[config.mk]
export PLATFORM = asap7
export DESIGN_NAME = mem_arbiter
export DESIGN_NICKNAME = d
export VERILOG_FILES = /design/src/rtl/mem_arbiter.sv
export SDC_FILE = /design/constraint.sdc
export NUM_CORES = 1
export LEC_CHECK = 0
export ABC_AREA = 0
export BUFFER_PORTS_ARGS = -buffer_cell BUFx2_ASAP7_75t_R
export CORE_MARGIN = 0.5
export CORE_UTILIZATION = 28
export CORNER = BC
export DETAILED_ROUTE_END_ITERATION = 12
export PLACE_DENSITY = 0.89
export SLEW_MARGIN = 25
export SYNTH_ARGS = -nofsm -noshare
export SYNTH_HDL_FRONTEND = slang
export SYNTH_SLANG_ARGS = --single-unit
[constraint.sdc]
# times in ps, capacitances in fF
create_clock -name clk -period 180 [get_ports clk]
set_input_delay 36 -clock clk [delete_from_list [all_inputs] [get_ports clk]]
set_output_delay 36 -clock clk [all_outputs]
set_load 2 [all_outputs]
[src/rtl/mem_arbiter.sv]
// Two-port arbiter sharing one memory between instruction fetch and data access.
// Data requests win by default; a saturating counter forces a fetch grant after STARVE_LIMIT data grants.
module mem_arbiter #(
  parameter int STARVE_LIMIT = 4
) (
  input  logic        clk,
  input  logic        rst_n,
  input  logic        imem_req_valid,
  input  logic [31:0] imem_req_addr,
  output logic        imem_req_ready,
  output logic        imem_resp_valid,
  output logic [31:0] imem_resp_data,
  input  logic        dmem_req_valid,
  input  logic [31:0] dmem_req_addr,
  input  logic        dmem_req_fcn,
  input  logic [2:0]  dmem_req_typ,
  input  logic [31:0] dmem_req_data,
  output logic        dmem_req_ready,
  output logic        dmem_resp_valid,
  output logic [31:0] dmem_resp_data,
  output logic        mem_req_valid,
  output logic [31:0] mem_req_addr,
  output logic        mem_req_fcn,
  output logic [2:0]  mem_req_typ,
  output logic [31:0] mem_req_data,
  input  logic        mem_req_ready,
  input  logic        mem_resp_valid,
  input  logic [31:0] mem_resp_data,
  output logic        cmiss_stall
);

  localparam logic [1:0] IDLE   = 2'd0;
  localparam logic [1:0] WAIT_I = 2'd1;
  localparam logic [1:0] WAIT_D = 2'd2;

  localparam logic [2:0] MT_W  = 3'd3;
  localparam logic [3:0] LIMIT = 4'(STARVE_LIMIT);

  logic [1:0] state, state_nxt;
  logic [3:0] starve_cnt, starve_nxt;
  logic       sel_imem;
  logic       accept;

  // Selection is only meaningful in IDLE; outside IDLE the request valid is forced low.
  always_comb begin
    sel_imem      = imem_req_valid & (~dmem_req_valid | (starve_cnt == LIMIT));
    mem_req_valid = (state == IDLE) & (imem_req_valid | dmem_req_valid);
    accept        = mem_req_valid & mem_req_ready;

    if (sel_imem) begin
      mem_req_addr = imem_req_addr;
      mem_req_fcn  = 1'b0;
      mem_req_typ  = MT_W;
      mem_req_data = 32'd0;
    end else begin
      mem_req_addr = dmem_req_addr;
      mem_req_fcn  = dmem_req_fcn;
      mem_req_typ  = dmem_req_typ;
      mem_req_data = dmem_req_data;
    end

    imem_req_ready = accept & sel_imem;
    dmem_req_ready = accept & ~sel_imem;
  end

  // Responses are routed straight through to whichever side owns the transaction.
  always_comb begin
    imem_resp_valid = (state == WAIT_I) & mem_resp_valid;
    dmem_resp_valid = (state == WAIT_D) & mem_resp_valid;
    imem_resp_data  = imem_resp_valid ? mem_resp_data : 32'd0;
    dmem_resp_data  = dmem_resp_valid ? mem_resp_data : 32'd0;
    cmiss_stall     = (imem_req_valid & ~imem_resp_valid) |
                      (dmem_req_valid & ~dmem_resp_valid);
  end

  always_comb begin
    state_nxt  = state;
    starve_nxt = starve_cnt;
    case (state)
      IDLE: begin
        if (accept) begin
          if (sel_imem) begin
            state_nxt  = WAIT_I;
            starve_nxt = 4'd0;
          end else begin
            state_nxt = WAIT_D;
            if (imem_req_valid && (starve_cnt < LIMIT)) begin
              starve_nxt = starve_cnt + 4'd1;
            end
          end
        end
      end
      WAIT_I, WAIT_D: begin
        if (mem_resp_valid) begin
          state_nxt = IDLE;
        end
      end
      default: state_nxt = IDLE;
    endcase
  end

  always_ff @(posedge clk or negedge rst_n) begin
    if (!rst_n) begin
      state      <= IDLE;
      starve_cnt <= 4'd0;
    end else begin
      state      <= state_nxt;
      starve_cnt <= starve_nxt;
    end
  end

endmodule

[asap7_excerpts/config.mk]
# From asap7/config.mk (excerpt)
# The design's config.mk overrides what is set with ?=.
export DONT_USE_CELLS          = *x1p*_ASAP7* *xp*_ASAP7*
export DONT_USE_CELLS          += SDF* ICG*
export PLACE_DENSITY ?= 0.60
export MIN_ROUTING_LAYER       ?= M2
export MIN_CLK_ROUTING_LAYER   ?= M4
export MAX_ROUTING_LAYER       ?= M7
[asap7_excerpts/tech.lef]
# From asap7/lef/asap7_tech_1x_201209.lef (excerpt)
LAYER M2
  TYPE ROUTING ;
  DIRECTION HORIZONTAL ;
  WIDTH 0.018 ;
  PITCH 0.045 0.036 ;
END M2
LAYER M3
  TYPE ROUTING ;
  DIRECTION VERTICAL ;
  PITCH 0.036 ;
  WIDTH 0.018 ;
END M3
LAYER M4
  TYPE ROUTING ;
  DIRECTION HORIZONTAL ;
  PITCH 0.048 ;
  WIDTH 0.024 ;
END M4
LAYER M5
  TYPE ROUTING ;
  DIRECTION VERTICAL ;
  PITCH 0.048 ;
  WIDTH 0.024 ;
END M5
LAYER M6
  TYPE ROUTING ;
  DIRECTION HORIZONTAL ;
  PITCH 0.064 ;
  WIDTH 0.032 ;
END M6
LAYER M7
  TYPE ROUTING ;
  DIRECTION VERTICAL ;
  PITCH 0.064 ;
  WIDTH 0.032 ;
  TYPE ROUTING ;
  DIRECTION VERTICAL ;
END M7
# From asap7/lef/asap7sc7p5t_28_R_1x_220121a.lef (excerpt)
SITE asap7sc7p5t
  CLASS CORE ;
  SIZE 0.054 BY 0.270 ;
END asap7sc7p5t
[asap7_excerpts/setRC.tcl]
# From asap7/setRC.tcl (excerpt)
# kohm/um and fF/um, for estimates until the routed wires are extracted.
set_layer_rc -layer M2 -resistance 4.62311E-02 -capacitance 1.84542E-01
set_layer_rc -layer M3 -resistance 3.63251E-02 -capacitance 1.53955E-01
set_layer_rc -layer M4 -resistance 2.03083E-02 -capacitance 1.89434E-01
set_layer_rc -layer M5 -resistance 1.93005E-02 -capacitance 1.71593E-01
set_layer_rc -layer M6 -resistance 1.18619E-02 -capacitance 1.76146E-01
set_layer_rc -layer M7 -resistance 1.25311E-02 -capacitance 1.47030E-01
set_wire_rc -signal -resistance 3.23151E-02 -capacitance 1.73323E-01
set_wire_rc -clock -resistance 5.13971E-02 -capacitance 1.44549E-01
[asap7_excerpts/cells.lib]
/* Excerpt of the cell library that the flow read, with its values unchanged. It holds, for a
   selection of cell families, the type with the most instances after synthesis. It also covers part
   of the worst setup path after synthesis. Delay tables are given for some arcs of that path, cut
   to the rows and columns near its slews and loads. All files have the units and conditions of the
   first. Other cells, attributes and tables are omitted. */
/* asap7/lib/NLDM/asap7sc7p5t_AO_RVT_FF_nldm_211120.lib.gz */
library (asap7sc7p5t_AO_RVT_FF_nldm_211120) {
  delay_model : table_lookup;
  capacitive_load_unit (1,ff);
  leakage_power_unit : "1pW";
  time_unit : "1ps";
  voltage_unit : "1V";
  nom_temperature : 0;
  nom_voltage : 0.77;
  operating_conditions (PVT_0P77V_0C) {
    process : 1;
    temperature : 0;
    voltage : 0.77;
  }
  lu_table_template (delay_template_7x7_x1) {
    variable_1 : input_net_transition;
    variable_2 : total_output_net_capacitance;
  }
  cell (AO21x1_ASAP7_75t_R) {
    area : 0.08748;
    leakage_power () {
      value : 82.0151;
    }
    pin (Y) {
      direction : output;
      function : "(A1 * A2) + (B)";
    }
    pin (A1) {
      direction : input;
      capacitance : 0.620008;
    }
    pin (A2) {
      direction : input;
      capacitance : 0.634173;
    }
    pin (B) {
      direction : input;
      capacitance : 0.634463;
    }
  }
  cell (AO31x2_ASAP7_75t_R) {
    area : 0.23328;
    pin (Y) {
      direction : output;
      function : "(A1 * A2 * A3) + (B)";
      timing () {
        related_pin : "A3";
        timing_sense : positive_unate;
        timing_type : combinational;
        cell_fall (delay_template_7x7_x1) {
          index_1 ("5, 10");
          index_2 ("5.76, 11.52, 23.04");
          values ( \
            "21.0061, 27.9706, 41.457", \
            "22.2253, 29.1949, 42.6792" \
          );
        }
      }
    }
    pin (A1) {
      direction : input;
      capacitance : 1.23661;
    }
    pin (A2) {
      direction : input;
      capacitance : 1.15767;
    }
    pin (A3) {
      direction : input;
      capacitance : 1.1476;
    }
    pin (B) {
      direction : input;
      capacitance : 0.995971;
    }
  }
}
/* asap7/lib/NLDM/asap7sc7p5t_INVBUF_RVT_FF_nldm_220122.lib.gz */
library (asap7sc7p5t_INVBUF_RVT_FF_nldm_211120) {
  lu_table_template (delay_template_7x7_x1) {
    variable_1 : input_net_transition;
    variable_2 : total_output_net_capacitance;
  }
  cell (BUFx2_ASAP7_75t_R) {
    area : 0.0729;
    leakage_power () {
      value : 86.9786;
    }
    pin (Y) {
      direction : output;
      function : "A";
      timing () {
        related_pin : "A";
        timing_sense : positive_unate;
        timing_type : combinational;
        cell_rise (delay_template_7x7_x1) {
          index_1 ("10, 20, 40");
          index_2 ("2.88, 5.76, 11.52");
          values ( \
            "16.6819, 20.7855, 28.5441", \
            "19.4002, 23.4934, 31.2509", \
            "23.184, 27.2907, 35.1222" \
          );
        }
      }
    }
    pin (A) {
      direction : input;
      capacitance : 0.577042;
    }
  }
  cell (INVx1_ASAP7_75t_R) {
    area : 0.04374;
    leakage_power () {
      value : 32.6162;
    }
    pin (Y) {
      direction : output;
      function : "!A";
    }
    pin (A) {
      direction : input;
      capacitance : 0.683716;
    }
  }
}
/* asap7/lib/NLDM/asap7sc7p5t_SIMPLE_RVT_FF_nldm_211120.lib.gz */
library (asap7sc7p5t_SIMPLE_RVT_FF_nldm_250407) {
  lu_table_template (delay_template_7x7) {
    variable_1 : input_net_transition;
    variable_2 : total_output_net_capacitance;
  }
  cell (AND2x2_ASAP7_75t_R) {
    area : 0.08748;
    cell_leakage_power : 91.3895;
    leakage_power () {
      value : 91.3895;
    }
    pin (Y) {
      direction : output;
      function : "(A * B)";
      timing () {
        related_pin : "B";
        timing_sense : positive_unate;
        timing_type : combinational;
        cell_rise (delay_template_7x7) {
          index_1 ("20, 40");
          index_2 ("1.44, 2.88");
          values ( \
            "18.674, 21.1732", \
            "22.2, 24.7497" \
          );
        }
        cell_fall (delay_template_7x7) {
          index_1 ("10, 20, 40");
          index_2 ("1.44, 2.88");
          values ( \
            "15.5715, 17.8149", \
            "18.7696, 20.9977", \
            "23.5796, 25.9486" \
          );
        }
      }
    }
    pin (A) {
      direction : input;
      capacitance : 0.565527;
    }
    pin (B) {
      direction : input;
      capacitance : 0.577011;
    }
  }
  cell (NAND2x2_ASAP7_75t_R) {
    area : 0.1458;
    pin (Y) {
      direction : output;
      function : "(!A) + (!B)";
      timing () {
        related_pin : "B";
        timing_sense : negative_unate;
        timing_type : combinational;
        cell_rise (delay_template_7x7) {
          index_1 ("20, 40");
          index_2 ("2.88, 5.76, 11.52");
          values ( \
            "12.9648, 17.418, 25.23", \
            "17.103, 22.9483, 32.1045" \
          );
        }
      }
    }
    pin (A) {
      direction : input;
      capacitance : 2.09909;
    }
    pin (B) {
      direction : input;
      capacitance : 2.22176;
    }
  }
}
/* asap7/lib/NLDM/asap7sc7p5t_SEQ_RVT_FF_nldm_220123.lib */
library (asap7sc7p5t_SEQ_RVT_FF_nldm_220123) {
  lu_table_template (delay_template_7x7) {
    variable_1 : input_net_transition;
    variable_2 : total_output_net_capacitance;
  }
  cell (DFFASRHQNx1_ASAP7_75t_R) {
    area : 0.37908;
    leakage_power () {
      value : 190.671;
    }
    pin (QN) {
      direction : output;
      function : "IQN";
      timing () {
        related_pin : "CLK";
        timing_sense : non_unate;
        timing_type : rising_edge;
        cell_fall (delay_template_7x7) {
          index_1 ("5, 10");
          index_2 ("2.88, 5.76");
          values ( \
            "46.7566, 56.3899", \
            "48.2945, 57.9249" \
          );
        }
      }
    }
    pin (CLK) {
      direction : input;
      capacitance : 0.503152;
    }
    pin (D) {
      direction : input;
      capacitance : 0.623429;
    }
    pin (RESETN) {
      direction : input;
      capacitance : 0.802909;
    }
    pin (SETN) {
      direction : input;
      capacitance : 1.16446;
    }
    ff (IQN,IQNN) {
      clear : "!SETN";
      clocked_on : "CLK";
      next_state : "!D";
      preset : "!RESETN";
    }
  }
}
After elaboration in Yosys (flattened, before gate mapping)

Index checks and enable logic that the tools add are counted.

$add $sub $neg: 1
$lt $le $gt $ge: 1
Equal/unequal tests: 5
Muxes and demuxes: 12
Bitwise operators: 16
Reduce and logical (&&, ||, !) cells: 6

Operators by type and width:

| kind                  | count |
|---|---|
| $mux W32              | 4 |
| $and A1 B1 Y1         | 9 |
| $mux W4               | 2 |
| $mux W2               | 3 |
| $add A4 B1 Y4 const B | 1 |
| $eq A4 B3 Y1 const B  | 1 |
| $lt A4 B3 Y1 const B  | 1 |
| $ne A2 B2 Y1 const B  | 2 |
| $not A1 Y1            | 4 |
| $pmux W2 S2           | 1 |
| $mux W3               | 1 |
| $or A1 B1 Y1          | 3 |
| $reduce_and A3 Y1     | 1 |
| $eq A2 B1 Y1 const B  | 1 |
| $eq A2 B2 Y1 const B  | 1 |
| $logic_not A2 Y1      | 1 |
| $reduce_and A2 Y1     | 1 |
| $reduce_bool A2 Y1    | 1 |
| $reduce_or A2 Y1      | 1 |
| $logic_and A1 B1 Y1   | 1 |
| $mux W1               | 1 |

Flip-flop bits (word level): 6
Input bits: 138
Output and inout bits: 138
Logic and storage cells: 43

Depth between registers and ports, before layout

Depth after elaboration: 6
Depth in mapped cells: 6

Worst setup path after synthesis

Ideal clock, no wire load.

Path type: register to output
Start: reg starve_cnt[0]
End: out mem_req_data[10]
Arrival: 150.6 ps
Data required time: 144.0 ps
Setup slack: -6.6 ps
Cell stages (with the launch flop): 6
Cells stage by stage: DFFASRHQNx1 -> AND2x2 -> AO31x2 -> NAND2x2 -> BUFx2 -> AND2x2

Longest elaborated chain between the ends: 4

Ends and longest elaborated chain:

| what                   | RTL line | source |
|---|---|---|
| start, declared        | 40       | `logic [3:0] starve_cnt, starve_nxt;` |
| start signal, assigned | 108      | `starve_cnt <= starve_nxt;` |
| $eq A4 B3 Y1           | 46       | `sel_imem = imem_req_valid & (~dmem_req_valid \| (starve_cnt == LIMIT));` |
| $or A1 B1 Y1           | 46       |  |
| $and A1 B1 Y1          | 46       |  |
| $mux W32               | 50       | `if (sel_imem) begin` |
| end, declared          | 25       | `output logic [31:0] mem_req_data,` |

Every way passes these cells.

Worst setup path after layout

Start: reg starve_cnt[3]
End: out mem_req_data[23]

Same word-level chain as after synthesis.

Use of the excerpt's cells after synthesis

Instances and area:

| library cell     | count | total area (um2) |
|---|---|---|
| AND2x2           | 100   | 8.748 |
| AO21x1           | 35    | 3.062 |
| BUFx2            | 13    | 0.948 |
| INVx1            | 8     | 0.350 |
| DFFASRHQNx1      | 6     | 2.274 |
| AO31x2           | 1     | 0.233 |
| NAND2x2          | 1     | 0.146 |
| other types (16) | 62    | 5.905 |
| all cells        | 226   | 21.666 |

Cell delays on the worst setup path before layout

Ideal clock, no wire load.

Path type: register to output
Clock arrival at the launching flip-flop: 0.0 ps

Arc by arc:

| library cell | timing arc | edges        | slew at the input (ps) | load (fF) | cell delay (ps) |
|---|---|---|---|---|---|
| DFFASRHQNx1  | CLK -> QN  | rise -> fall | 0.0                    | 3.00      | 45.6 |
| AND2x2       | B -> Y     | fall -> fall | 27.4                   | 1.15      | 20.1 |
| AO31x2       | A3 -> Y    | fall -> fall | 7.1                    | 8.07      | 24.3 |
| NAND2x2      | B -> Y     | fall -> rise | 22.8                   | 5.14      | 17.2 |
| BUFx2        | A -> Y     | rise -> rise | 21.3                   | 5.76      | 23.7 |
| AND2x2       | B -> Y     | rise -> rise | 20.2                   | 2.00      | 19.7 |

Arrival: 150.6 ps
Data required time: 144.0 ps
Setup slack: -6.6 ps

==> metrics.txt <==
critical register-to-register path startpoint=state[0]; effective utilization at floorplan=roughly 29%; worst-case headroom to the max-slew limit=roughly nine tenths; final critical-path required period=between 200 and 250 ps; WL M2=380 um; IO Count=around 280; critical path data required time=144 ps; CTS Buf Count=3; Final WS setup=-41.8 ps; fraction of layout cells with a size suffix above 1=80.9%; share of synthesized area occupied by flip-flops and latches=10.5%; CP Capture Type=primary output; number of synthesized register bits=6; net count of the finished layout=approximately 670; critical path launch point=starve_cnt[3]; routed length per placed instance=roughly 2.2 um; via total after detailed routing=3761; register-to-register path setup slack=14 ps; area fraction of the dominant cell type after synthesis=40.4%; pin count of the biggest net entering global routing=30; failing checks=negative setup slack; area growth from synthesis to layout=171%; level count of the clock H-tree=1; cell accounting for the most synthesized area=AND2x2_ASAP7_75t_R; CTS clk-pin slew, worst paths=10 ps; transition at the pin with the smallest max-transition slack=between 30 and 40 ps; type of the setup path with the least slack=flip-flop to primary output; kind of path behind the tightest hold check=input port to async pin; setup repair after global routing missed its margin=yes; # hold bufs at CTS=0; Core Box Area=75.6 sq um; clock latency on the worst-skew pair=27 ps; netlist area before placement=21.7 sq um; clock tree skew after final layout=1.37 ps; total of max-cap violations=0; Power Total=743 uW; die extent in x=9.80 um; most common library cell in the layout ignoring fill and taps=BUFx2_ASAP7_75t_R; CTS tree=built; Routed Wire Length=between 1000 and 1500 um; count of clock tree sinks=6; via count normalized by instance count=6.35; port bufs=275; Worst R2R Path Depth=6; Setup-failing EPs final=138; area of placed instances=44.0 sq um; post-synthesis area per instance=0.0959 sq um; Layout Cell Area excl Fill=58.8 sq um; crit-path max FO=6; worst vdd rail ir drop=3.90 mV; synthesized instance count=226; M4 Wirelength=177 um; startpoint kind of the worst setup timing path=flip-flop; vias in the first global route=3778; power density normalized to cell area=12700 mW/mm^2; result of the run=complete, but fails checks; leakage component of the power=0.0517 uW; portion of the clock cycle consumed by the worst path in the final layout=123%; number of different library cells in the post-synthesis netlist=23; routed wl M3=660 um; Overall Global Routing Usage=15.0%; Hold Fails Final Rpt=0; Highest Clock Rate=4510 MHz; router iterations before antenna repair=4; dpl hpwl=around 810 um; height of the chip=9.80 um; count of inserted antenna diode cells=0; Clock Root Buffer=BUFx2_ASAP7_75t_R; FF-to-FF End=starve_cnt[1]; # rows=32; arrival time of the worst setup path=186 ps; maximum clock insertion buffer count=2; top cells by area, synth=AND2x2_ASAP7_75t_R 40%, AND3x1_ASAP7_75t_R 15%, AO21x1_ASAP7_75t_R 14%; highest-count cells in the layout ignoring fill and taps=148 x BUFx2_ASAP7_75t_R, 96 x BUFx6f_ASAP7_75t_R, 75 x AND2x4_ASAP7_75t_R; DRC violations left=0; total die area=around 96 sq um; routability congestion estimate from global placement=0.692; remaining antenna violation count after routing=0; wire length of the first global-routing pass=1850 um; synthesis warning total=1; final slew viol count=0; sum of overflow across all layers after global routing=0; violation count after the first detailed-route iteration=26
metal layers:
layer	share of wire [%]	up-vias	track usage [%]
M4	13	143	6.09
M1	-	1342	-
M7	0	-	0
M5	7.0	0	5.81
M2	29	1817	27.5
M3	50	459	33.0
M6	0	0	0
Yosys cell counts, drive strengths merged:
| library cell | instances |
|---|---|
| AND2 | 101 |
| AND3 | 37 |
| AND4 | 1 |
| AO21 | 35 |
| AO22 | 1 |
| AO221 | 1 |
| AO31 | 1 |
| AO32 | 1 |
| AO33 | 1 |
| AOI21 | 1 |
| BUF | 22 |
| DFFASRHQN | 6 |
| INV | 8 |
| NAND2 | 3 |
| NOR2 | 2 |
| OA211 | 2 |
| OAI22 | 1 |
| OR3 | 1 |
| TIEHI | 1 |
critical path, stage by stage (launching register included):
cell	delay, ps
DFFASRHQNx1_ASAP7_75t_R	41
AND2x2_ASAP7_75t_R	19
AO31x2_ASAP7_75t_R	24
NAND2x2_ASAP7_75t_R	21
BUFx3_ASAP7_75t_R	21
AND2x2_ASAP7_75t_R	17
BUFx3_ASAP7_75t_R	13
power breakdown:
part / total [uW] / internal, uW / switching [uW]
logic: 625 / 374 / 250
registers: 77.4 / 64.9 / 12.5
clock network: 41.3 / 22.2 / 19.1
total: 743 / 461 / 282
stage by stage:
stage,hold slack (ps),instances,util [%],setup TNS (ps),worst slack (ps)
6_report,3.49,592,77.7,-3843,-41.8
2_1_floorplan,19.1,231,-,-298,-5.57
3_3_place_gp,40.0,567,58.2,-892,-15.0
4_1_cts,4.40,590,73.6,-3720,-39.5
5_1_grt,2.86,592,77.7,-4341,-46.1
3_5_place_dp,41.0,567,58.2,-1015,-16.9
cell families after synthesis:
logic type             Yosys count  synth area share, %
buffers and inverters           30                 10.2
AOI/OAI and AO/OA               44                 20.0
and+or+nand+nor                145                 59.2
DFF                              6                 10.5
other                            1                0.202
registers in the layout, indices dropped and copies added (netlist names):
| register | flops |
|---|---|
| starve_cnt | 4 |
| state | 2 |
worst max-delay path by stage:
stage                       endpoint
floorplan           mem_req_addr[10]
detailed placement  mem_req_data[29]
global placement    mem_req_data[29]
CTS                 mem_req_data[20]
global route        mem_req_data[23]
finish              mem_req_data[23]
cell type report:
| cell class | count | area, sq um |
|---|---|---|
| well taps | 64 | 1.87 |
| clock buffers | 3 | 0.219 |
| repair buffers | 315 | 31.9 |
| inverters | 8 | 0.350 |
| flip-flops and latches | 6 | 2.27 |
| multi-input cells | 190 | 21.8 |
| fillers | 301 | 16.8 |
| tie cells | 6 | 0.262 |
timing repair:
action                     in CTS  in global routing
hold endpoints to repair        0                  0
setup endpoints to repair     137                138
pin swaps                      54                 37
setup buffers                  10                  5
gates cloned                   10                  4
gates resized for setup       309                103
(Power assumes the default switching activity.)
